[src/rtl/mux2x1_rr_arbiter.sv]
`default_nettype none
// ============================================================================
// Module      : mux2x1_rr_arbiter
// Description : Round-robin arbiter in front of a 2:1 data mux, with a
//               one-entry registered output stage (valid/ready handshake).
//               Optional grant counters are built when MUX_ARB_GRANT_CNT_EN
//               is defined.
// Revision    : 1.0 - initial release
// ============================================================================
module mux2x1_rr_arbiter #(
  parameter int WIDTH = 4,
  parameter int CNT_W = 8
) (
  input  logic             clk,
  input  logic             rst,
  input  logic             req0,
  input  logic [WIDTH-1:0] i0,
  output logic             gnt0,
  input  logic             req1,
  input  logic [WIDTH-1:0] i1,
  output logic             gnt1,
  output logic             out_valid,
  input  logic             out_ready,
  output logic [WIDTH-1:0] out,
  output logic             sel,
  output logic [CNT_W-1:0] grant_cnt0,
  output logic [CNT_W-1:0] grant_cnt1
);

  typedef enum logic {
    EMPTY = 1'b0,
    FULL  = 1'b1
  } state_t;

  state_t           r_state;
  state_t           w_state_nxt;
  logic             r_prio;
  logic             r_sel;
  logic [WIDTH-1:0] r_out;
  logic             w_load;
  logic             w_winner;

  // A slot opens when the stage is empty or is being drained this edge.
  assign w_load   = ~rst & ((r_state == EMPTY) | out_ready) & (req0 | req1);
  assign w_winner = (req0 & req1) ? r_prio : req1;

  assign gnt0 = w_load & ~w_winner;
  assign gnt1 = w_load &  w_winner;

  always_ff @(posedge clk) begin
    if (rst) begin
      r_state <= EMPTY;
    end else begin
      r_state <= w_state_nxt;
    end
  end

  always_comb begin
    w_state_nxt = r_state;
    if (w_load) begin
      w_state_nxt = FULL;
    end else if ((r_state == FULL) && out_ready) begin
      w_state_nxt = EMPTY;
    end
  end

  always_ff @(posedge clk) begin
    if (rst) begin
      r_out  <= '0;
      r_sel  <= 1'b0;
      r_prio <= 1'b0;
    end else if (w_load) begin
      r_out  <= w_winner ? i1 : i0;
      r_sel  <= w_winner;
      r_prio <= ~w_winner;
    end
  end

  assign out_valid = (r_state == FULL);
  assign out       = r_out;
  assign sel       = r_sel;

`ifdef MUX_ARB_GRANT_CNT_EN
  logic [CNT_W-1:0] r_cnt0;
  logic [CNT_W-1:0] r_cnt1;

  // Saturating counters: hold at all-ones instead of wrapping.
  always_ff @(posedge clk) begin
    if (rst) begin
      r_cnt0 <= '0;
      r_cnt1 <= '0;
    end else begin
      if (gnt0 && (r_cnt0 != '1)) r_cnt0 <= r_cnt0 + CNT_W'(1);
      if (gnt1 && (r_cnt1 != '1)) r_cnt1 <= r_cnt1 + CNT_W'(1);
    end
  end

  assign grant_cnt0 = r_cnt0;
  assign grant_cnt1 = r_cnt1;
`else
  assign grant_cnt0 = '0;
  assign grant_cnt1 = '0;
`endif

endmodule
`default_nettype wire

[config.mk]
export PLATFORM = asap7
export DESIGN_NAME = mux2x1_rr_arbiter
export DESIGN_NICKNAME = d
export VERILOG_FILES = /design/src/rtl/mux2x1_rr_arbiter.sv
export SDC_FILE = /design/constraint.sdc
export NUM_CORES = 1
export LEC_CHECK = 0
export ABC_AREA = 0
export BUFFER_PORTS_ARGS = -buffer_cell BUFx2_ASAP7_75t_R
export CORE_MARGIN = 1
export CORE_UTILIZATION = 37
export CORNER = BC
export CTS_CLUSTER_DIAMETER = 30
export DETAILED_ROUTE_END_ITERATION = 10
export PLACE_DENSITY_LB_ADDON = 0.2
export RECOVER_POWER = 100
export SKIP_CTS_REPAIR_TIMING = 1
export SLEW_MARGIN = 20
export SYNTH_ARGS = -nofsm -noshare
export SYNTH_HDL_FRONTEND = slang
export SYNTH_SLANG_ARGS = --single-unit
[constraint.sdc]
# times in ps, capacitances in fF
create_clock -name clk -period 130 [get_ports clk]
set_input_delay 19.5 -clock clk [delete_from_list [all_inputs] [get_ports clk]]
set_output_delay 19.5 -clock clk [all_outputs]
set_load 1 [all_outputs]
==> metrics.md, run 1 <==
| Metric | Value |
|---|---|
| Status | finished with violations |
| Violated checks | negative setup slack |
| Uppermost layer routed | M5 |
| DR vias/cell | 4.39 |
| Seq/Total Area, Yosys | 29.5% |
| Clock Tree Buf Depth | 2 |
| Routed Antenna Nets | 0 |
| Num CTS Buffers | 3 |
| Max frequency | 5860 MHz |
| Synth top area share | 29.5% |
| Yosys cell types | 17 |
| Final #Nets | 109 |
| Worst hold path class | in -> reg |
| Cell leakage power | between 5 and 6 nW |
| Synthesized area | 6.91 um2 |
| Syn Area/Cell | 0.111 um2 |
| Total Routing Usage GR | approximately 4.6% |
| Slew @ Worst Pin | around 25 ps |
| Tmin final | 171 ps |
| Tcrit/Tclk final | 131% |
| Share of cells above drive strength 1 | 53.7% |
| First-pass GRT wire length | 228 um |
| Setup violations, final | 8 |
| Worst setup EP type | output pin |
| Critical Path RT | around 110 ps |
| Wire length per cell | 1.15 um |
| Pre-CTS WS | -15.4 ps |
| Max-slew violations | 0 |
| Final hold vios | 0 |
| Crit path kind | reg -> out |
| Cells after Synth | 62 |
| Root buffer cell | BUFx2 |
| Initial Util | 40.0% |
| DRT M2 WL | 55 um |
| DIE AREA | 40.0 um2 |
| Hold WS | 7.34 ps |
| Number of synthesis warnings | 1 |
| CTS tree | done |
| Filler cells | 118 |
| DP Wirelength | approximately 120 um |
| Clock sink total | 7 |
| Pwr/cell area | 24500 nW/um2 |
| Via count | 549 |
| H-tree depth | 1 |
| Final Skew | 1.14 ps |
| Crit path DAT | 151 ps |
| Max cap viols | 0 |
| Remaining Overflow, GRT | 0 |
| Diode count | 0 |
| Worst skew pair latency | 27 ps |
| Core ar. | about 17 um2 |
| Drt drc | 0 |
| First DRT Iteration DRCs | 1 |
| Largest net degree at the start of global routing | 7 |
| Setup_tns | -179 ps |
| Die Wd | 6.32 um |
| Largest area contributor in the synthesized netlist | DFFHQNx1 |
| Top fanout value on the critical path | 4 |
| #FFs+latches synth | 7 |
| Drt total wl | 144 um |
| Port buffer count | 20 |
| M4 routed WL | 20 um |
| WL M3 | 54 um |
| Area Growth Syn to Fin | 45.4% |
| Chip Height | between 6 and 7 um |
| CP Launch Type | flip-flop |
| CTS clk-pin slew, worst paths | 11 ps |
| Worst slew margin relative to its limit | 92.3% |
| Ranking of synthesized cells by area | DFFHQNx1, BUFx2, NOR3x1 |
| Worst setup margin | -40.6 ps |
| Number of placement rows | 15 |
| RSZ-0062 raised after global routing | yes |
| DR pass1 iterations | 2 |
| # IOs | 37 |
| GP Congestion | 0.486 |
| Tot Pwr | 246 uW |
| Max IR drop VDD | 4.72 mV |
| Vias in the first global route | between 500 and 600 |
[critical path, stage by stage, from the launching register on]
cell and delay (ps):
DFFHQNx1 38, OR2x2 20, OA211x2 34, AND2x4 19, BUFx6f 11
[through the flow]
stage          instances  instance area (um2)  utilization [%]
6_report             125                 10.0             58.1
5_1_grt              125                 10.0             58.1
4_1_cts              122                 9.58             55.4
3_5_place_dp         118                 9.29             53.8
3_3_place_gp         118                 9.29             53.8
2_1_floorplan         77                 7.57                -
[metal layers]
layer | vias to the layer above | track usage [%]
M1 | 229 | -
M2 | 253 | 8.93
M3 | 48 | 6.49
M4 | 19 | 3.81
M5 | 0 | 4.11
M6 | 0 | 0
M7 | - | 0
[path summary, 6_finish.rpt]
path                            startpoint  depth (start not counted)  slack [ps]   endpoint
worst max-delay path             out_valid                          4         -41       gnt1
worst min-delay path                  req1                          3           7  out_valid
worst max register to register   out_valid                          6         -21     out[2]
worst min register to register      out[0]                          2          50     out[0]
[cells in the final DEF (no fill, tap or decap), types with 3 or more instances in the layout]
master / count
NOR3x1: 4
DFFHQNx1: 7
NOR2x1: 4
BUFx3: 11
BUFx2: 22
AO21x2: 4
AO21x1: 4
BUFx6f: 3
OA21x2: 5
TIELOx1: 16
INVx1: 7
[flip-flops by register name, summed over array words and instances (netlist names)]
register / flops
out: 4
out_valid: 1
r_prio: 1
sel: 1
[kinds of logic (layout without fill, tap and decap cells)]
kind of cell	Yosys count	count (layout)	share of synthesized area, %
AO/OA/AOI/OAI	16	16	24.3
buffers and inverters	27	45	27.4
flip-flops	7	7	29.5
other	1	16	0.633
AND/OR/NAND/NOR	11	11	18.1
[synth_stat cells (all sizes together)]
cell type  number
OR2             1
INV             9
AND2            2
AOI21           1
OA21            5
OA211           1
NOR2            4
DFFHQN          7
TIELO           1
BUF            18
NOR3            4
AOI211          1
AO21            8
[power by group]
group | internal (mW) | switching (mW) | leakage [nW]
Sequential | 0.0908 | 0.00536 | 1.12
Combinational | 0.0451 | 0.0330 | 4.06
Clock | 0.0405 | 0.0310 | 0.174
[final cells by class]
type,instances,area [um2],area share (%)
timing repair buffer,32,2.71,27.0
tie,16,0.700,6.97
clock buffer,4,0.292,2.90
multi-input combinational,27,2.99,29.8
tap,30,0.875,8.71
sequential,7,2.04,20.3
inverter,9,0.437,4.35
Note: power is estimated with default switching activity, not from simulation.
==> inputs of run 2 (changes only) <==
Clock period 130 ps to 140 ps, I/O delays scaled along.
==> metrics.md, run 2 (synthesis gave the netlist of run 1 again) <==
| Metric | Value |
|---|---|
| Status | finished with violations |
| Violated checks | negative setup slack |
| CP Launch Type | flip-flop |
| Number of placement rows | 15 |
| DR vias/cell | 4.47 |
| Final Skew | 1.04 ps |
| Psw | 63.4 uW |
| Max reg flops | 4 |
| Crit path kind | reg -> out |
| Worst R2R Start | out_valid |
| DP Wirelength | 114 um |
| Filler cells | roughly 120 |
| Total Routing Usage GR | 4.49% |
| H-tree depth | 1 |
| DIE AREA | 40.0 um2 |
| Num CTS Buffers | 3 |
| Finished Layout Cells | 121 |
| Worst setup margin | -28.8 ps |
| Setup_tns | -71.0 ps |
| Hold_sp | req1 |
| Critical Path RT | between 100 and 150 ps |
| CP top delay family | flip-flops |
| Pwr/cell area | between 20000 and 25000 nW/um2 |
| Worst slew margin relative to its limit | 88.1% |
| Drt total wl | approximately 140 um |
| First DRT Iteration DRCs | 1 |
| Final hold vios | 0 |
| Critical path launch point | out_valid |
| GR Layer Usage M3 | 6.18% |
| M2 usage | about 9% |
| Clock sink total | 7 |
| Port buffer count | 20 |
| Tcrit/Tclk final | 121% |
| Hold WS | 8.93 ps |
| Max-slew violations | 0 |
| Largest net degree at the start of global routing | 9 |
| DR pass1 iterations | 2 |
| CTS tree | done |
| Final #Nets | around 110 |
| Drt drc | 0 |
| Comb power frac | 29.3% |
| GP Congestion | 0.487 |
| Critical path's largest stage delay | 37 ps |
| Sw Ratio | 28.6% |
| Most frequent cells in the layout | BUFx2, TIELOx1, BUFx3 |
| RSZ-0062 raised after global routing | yes |
| Core ar. | around 17 um2 |
| Register share of total power | 40.3% |
| Worst setup EP type | output pin |
| First-pass GRT wire length | about 220 um |
| CTS clk-pin slew, worst paths | about 11 ps |
| Share of cells above drive strength 1 | 51.6% |
| Max frequency | between 5000 and 6000 MHz |
| M4 track demand over resource | 4.02% |
| Clock Tree Buf Depth | 2 |
| Slew @ Worst Pin | 37.9 ps |
| Commonest non-fill, non-tap cell in the layout | BUFx2 |
| Internal power | 158 uW |
| Clk pwr share | just over 30% |
| Tmin final | 169 ps |
| Crit path DAT | 148 ps |
| Area Growth Syn to Fin | 38.6% |
| Number of buffers and inverters on the critical path | 1 |
| DP Cell Count | 115 |
| Routed Antenna Nets | 0 |
| # IOs | 37 |
| Via count | 541 |
| Top fanout value on the critical path | 4 |
| Max cap viols | 0 |
| Die Wd | 6.32 um |
| Worst hold path class | in -> reg |
| Top Usage Layer GRT | M2 |
| Root buffer cell | BUFx2 |
| Worst path slowest cell | DFFHQNx1 |
| Vias in the first global route | between 500 and 600 |
| Crit path cell chain | OR2x2, OA211x2, AND2x4, BUFx3 |
| Chip Height | 6.32 um |
| Initial Util | 40.0% |
| Setup violations, final | 6 |
| Cell leakage power | 4.92 nW |
| Worst skew pair latency | 27 ps |
| Remaining Overflow, GRT | 0 |
| Wire length per cell | roughly 1.1 um |
| Diode count | 0 |
| Max IR drop VDD | 5.32 mV |
## run 2: cell types whose count changed in the layout (fill, tap and decap cells not counted), sizes merged
cell,before,now
BUF,36,32
## run 2: final timing paths
kind | to | slack (ps) | depth (start not counted)
worst max-delay path | gnt1 | -29 | 4
worst min-delay path | out_valid | 9 | 3
worst max register to register | out[3] | -4 | 5
worst min register to register | r_prio | 40 | 1
## run 2: area by class of cell
cell class                      count  area (um2)  share of cell area [%]
Multi-Input combinational cell     27        2.99                    31.2
Timing Repair Buffer               28        2.25                    23.4
Sequential cell                     7        2.04                    21.3
Tap cell                           30       0.875                    9.13
Tie cell                           16       0.700                    7.31
Inverter                            9       0.437                    4.57
Clock buffer                        4       0.292                    3.04
## run 2: power by group through the flow
stage	registers, mW	clock network [mW]	logic [mW]
after floorplan	0.0911	0	0.0502
after global placement	0.0915	0	0.0624
after detailed placement	0.0915	0	0.0625
after CTS	0.0894	0.0678	0.0627
after global routing	0.0896	0.0709	0.0686
final	0.0893	0.0671	0.0650
## run 2: worst min-delay path: cells and delay by family
kind	cells	cell delay, ps
AND/OR/NAND/NOR	1	7
buffers and inverters	1	12
AO/OA/AOI/OAI	1	7
## run 2: metal layers
layer | vias up | routed length (um)
M2 | 255 | 51
M7 | - | 0
M1 | 221 | -
M5 | 0 | 14
M4 | 21 | 21
M3 | 44 | 48
M6 | 0 | 0
## run 2: stage by stage
step | setup slack (ps) | cell area [um2] | power [mW] | util (%)
after floorplan | 1.85 | 7.57 | 0.141 | -
after global placement | -3.82 | 9.03 | 0.154 | 52.2
after detailed placement | -5.53 | 9.03 | 0.154 | 52.2
after CTS | -35.5 | 9.32 | 0.220 | 53.9
after global routing | -33.1 | 9.58 | 0.229 | 55.4
final | -28.8 | 9.58 | 0.221 | 55.4
==> inputs of run 3 (changes only) <==
Settings changed: GPL_TIMING_DRIVEN set to 0.
==> metrics.md, run 3 (synthesis gave the netlist of run 1 again) <==
| Metric | Value |
|---|---|
| DR pass1 iterations | 2 |
| Wire length per cell | 1.01 um |
| Crit path DAT | approximately 150 ps |
| Status | finished with violations |
| Setup violations, final | 7 |
| Top fanout value on the critical path | 3 |
| Worst skew pair latency | around 27 ps |
| Clock sink total | 7 |
| CP Launch Type | flip-flop |
| DIE AREA | 40.0 um2 |
| Max reg flops | 4 |
| CTS tree | done |
| Max-slew violations | 0 |
| Die Wd | 6.32 um |
| First DRT Iteration DRCs | 4 |
| Finished Layout Cells | around 140 |
| Tmin final | 174 ps |
| M2 usage | 8.95% |
| Critical Path RT | 119 ps |
| Diode count | 0 |
| Final hold vios | 0 |
| Tcrit/Tclk final | 124% |
| Worst slew margin relative to its limit | 89.7% |
| DP Wirelength | 117 um |
| Slew @ Worst Pin | 33.1 ps |
| Max cap viols | 0 |
| DR vias/cell | 4.24 |
| Pwr/cell area | ~21000 nW/um2 |
| First-pass GRT wire length | 219 um |
| Via count | 590 |
| Commonest non-fill, non-tap cell in the layout | BUFx2 |
| Reg area | 2.04 um2 |
| H-tree depth | 1 |
| Total Routing Usage GR | 4.43% |
| Port buffer count | 19 |
| Share of cells above drive strength 1 | 60.6% |
| Worst setup margin | -34.0 ps |
| # IOs | 37 |
| Chip Height | 6.32 um |
| Multi-input gate area | 2.99 um2 |
| Number of placement rows | 15 |
| GP Congestion | slightly below 0.5 |
| Max frequency | 5750 MHz |
| Routed Antenna Nets | 0 |
| Filler cells | 116 |
| GR Layer Usage M3 | about 6.3% |
| Root buffer cell | BUFx2 |
| Drt total wl | 141 um |
| Worst setup EP type | output pin |
| Crit path kind | reg -> out |
| Remaining Overflow, GRT | 0 |
| Num CTS Buffers | 3 |
| Top Usage Layer GRT | M2 |
| DP Cell Count | 126 |
| Area Growth Syn to Fin | 59.1% |
| Final Skew | about 1.1 ps |
| Violated checks | negative setup slack |
| Core ar. | around 17 um2 |
| Max IR drop VDD | 5.40 mV |
| Worst hold path class | in -> reg |
| Clock Tree Buf Depth | 2 |
| Placement Cell Area | 9.83 um2 |
| RSZ-0062 raised after global routing | yes |
| Post-route cell area | 11.0 um2 |
| M4 track demand over resource | 3.61% |
| Drt drc | 0 |
| Largest net degree at the start of global routing | 11 |
| CTS clk-pin slew, worst paths | 11 ps |
| Final #Nets | 123 |
| Initial Util | about two fifths |
| Most frequent cells in the layout | BUFx2, TIELOx1, BUFx3 |
| Cell leakage power | 6.19 nW |
| Vias in the first global route | 535 |
-- run 3: changes by cell type in the layout (fill, tap and decap cells not counted) --
cell and change:
AND2x2 +1, BUFx2 +16, INVx3 -1, BUFx6f +1, NOR2x1 -1, INVx4 +1
AND2x4 -1, NOR2x2 +1, BUFx3 +1
-- run 3: worst paths after layout --
| check | start | end | slack [ps] | cells after the start |
|---|---|---|---|---|
| worst max register to register | out_valid | out[3] | -21 | 7 |
| worst min-delay path | rst | out_valid | 2 | 2 |
| worst min register to register | r_prio | r_prio | 42 | 1 |
| worst max-delay path | out_valid | gnt0 | -34 | 6 |
-- run 3: stage by stage --
step                util (%)  power, mW  setup slack [ps]  hold WS [ps]  setup TNS, ps
floorplan                  -      0.141              1.85          23.9              0
global placement        56.9      0.159             -12.8          31.7          -16.2
detailed placement      56.9      0.159             -13.6          31.4          -24.4
CTS                     58.6      0.225             -44.7          1.47          -76.8
global route            63.6      0.244             -39.1         0.907           -169
finish                  63.6      0.235             -34.0          1.75           -140
-- run 3: critical path: stages, from the launching register on --
cell      delay (ps)
DFFHQNx1          38
OR2x2             20
OA211x2           27
BUFx6f            15
INVx4              5
NOR2x1             6
BUFx3             14
-- run 3: per-layer routing --
metal | wire [um] | vias to the layer above | share of wire, %
M4 | 20 | 23 | 14
M7 | 0 | - | 0
M1 | - | 257 | -
M3 | 48 | 50 | 34
M5 | 13 | 0 | 9.2
M2 | 58 | 260 | 41
M6 | 0 | 0 | 0
-- run 3: cell type report --
| cell class | instances | share of cell area [%] |
|---|---|---|
| Tap cell | 30 | 7.96 |
| Inverter | 9 | 4.11 |
| Timing Repair Buffer | 28 | 19.9 |
| Tie cell | 16 | 6.37 |
| Multi-Input combinational cell | 27 | 27.2 |
| Buffer | 18 | 13.3 |
| Sequential cell | 7 | 18.6 |
| Clock buffer | 4 | 2.65 |
-- run 3: power breakdown --
| part | leakage, nW | internal (mW) | switching, mW | total, mW |
|---|---|---|---|---|
| Combinational | 4.89 | 0.0472 | 0.0322 | 0.0795 |
| Clock | 0.174 | 0.0376 | 0.0287 | 0.0664 |
| Sequential | 1.12 | 0.0843 | 0.00497 | 0.0893 |
| Total | 6.19 | 0.169 | 0.0659 | 0.235 |
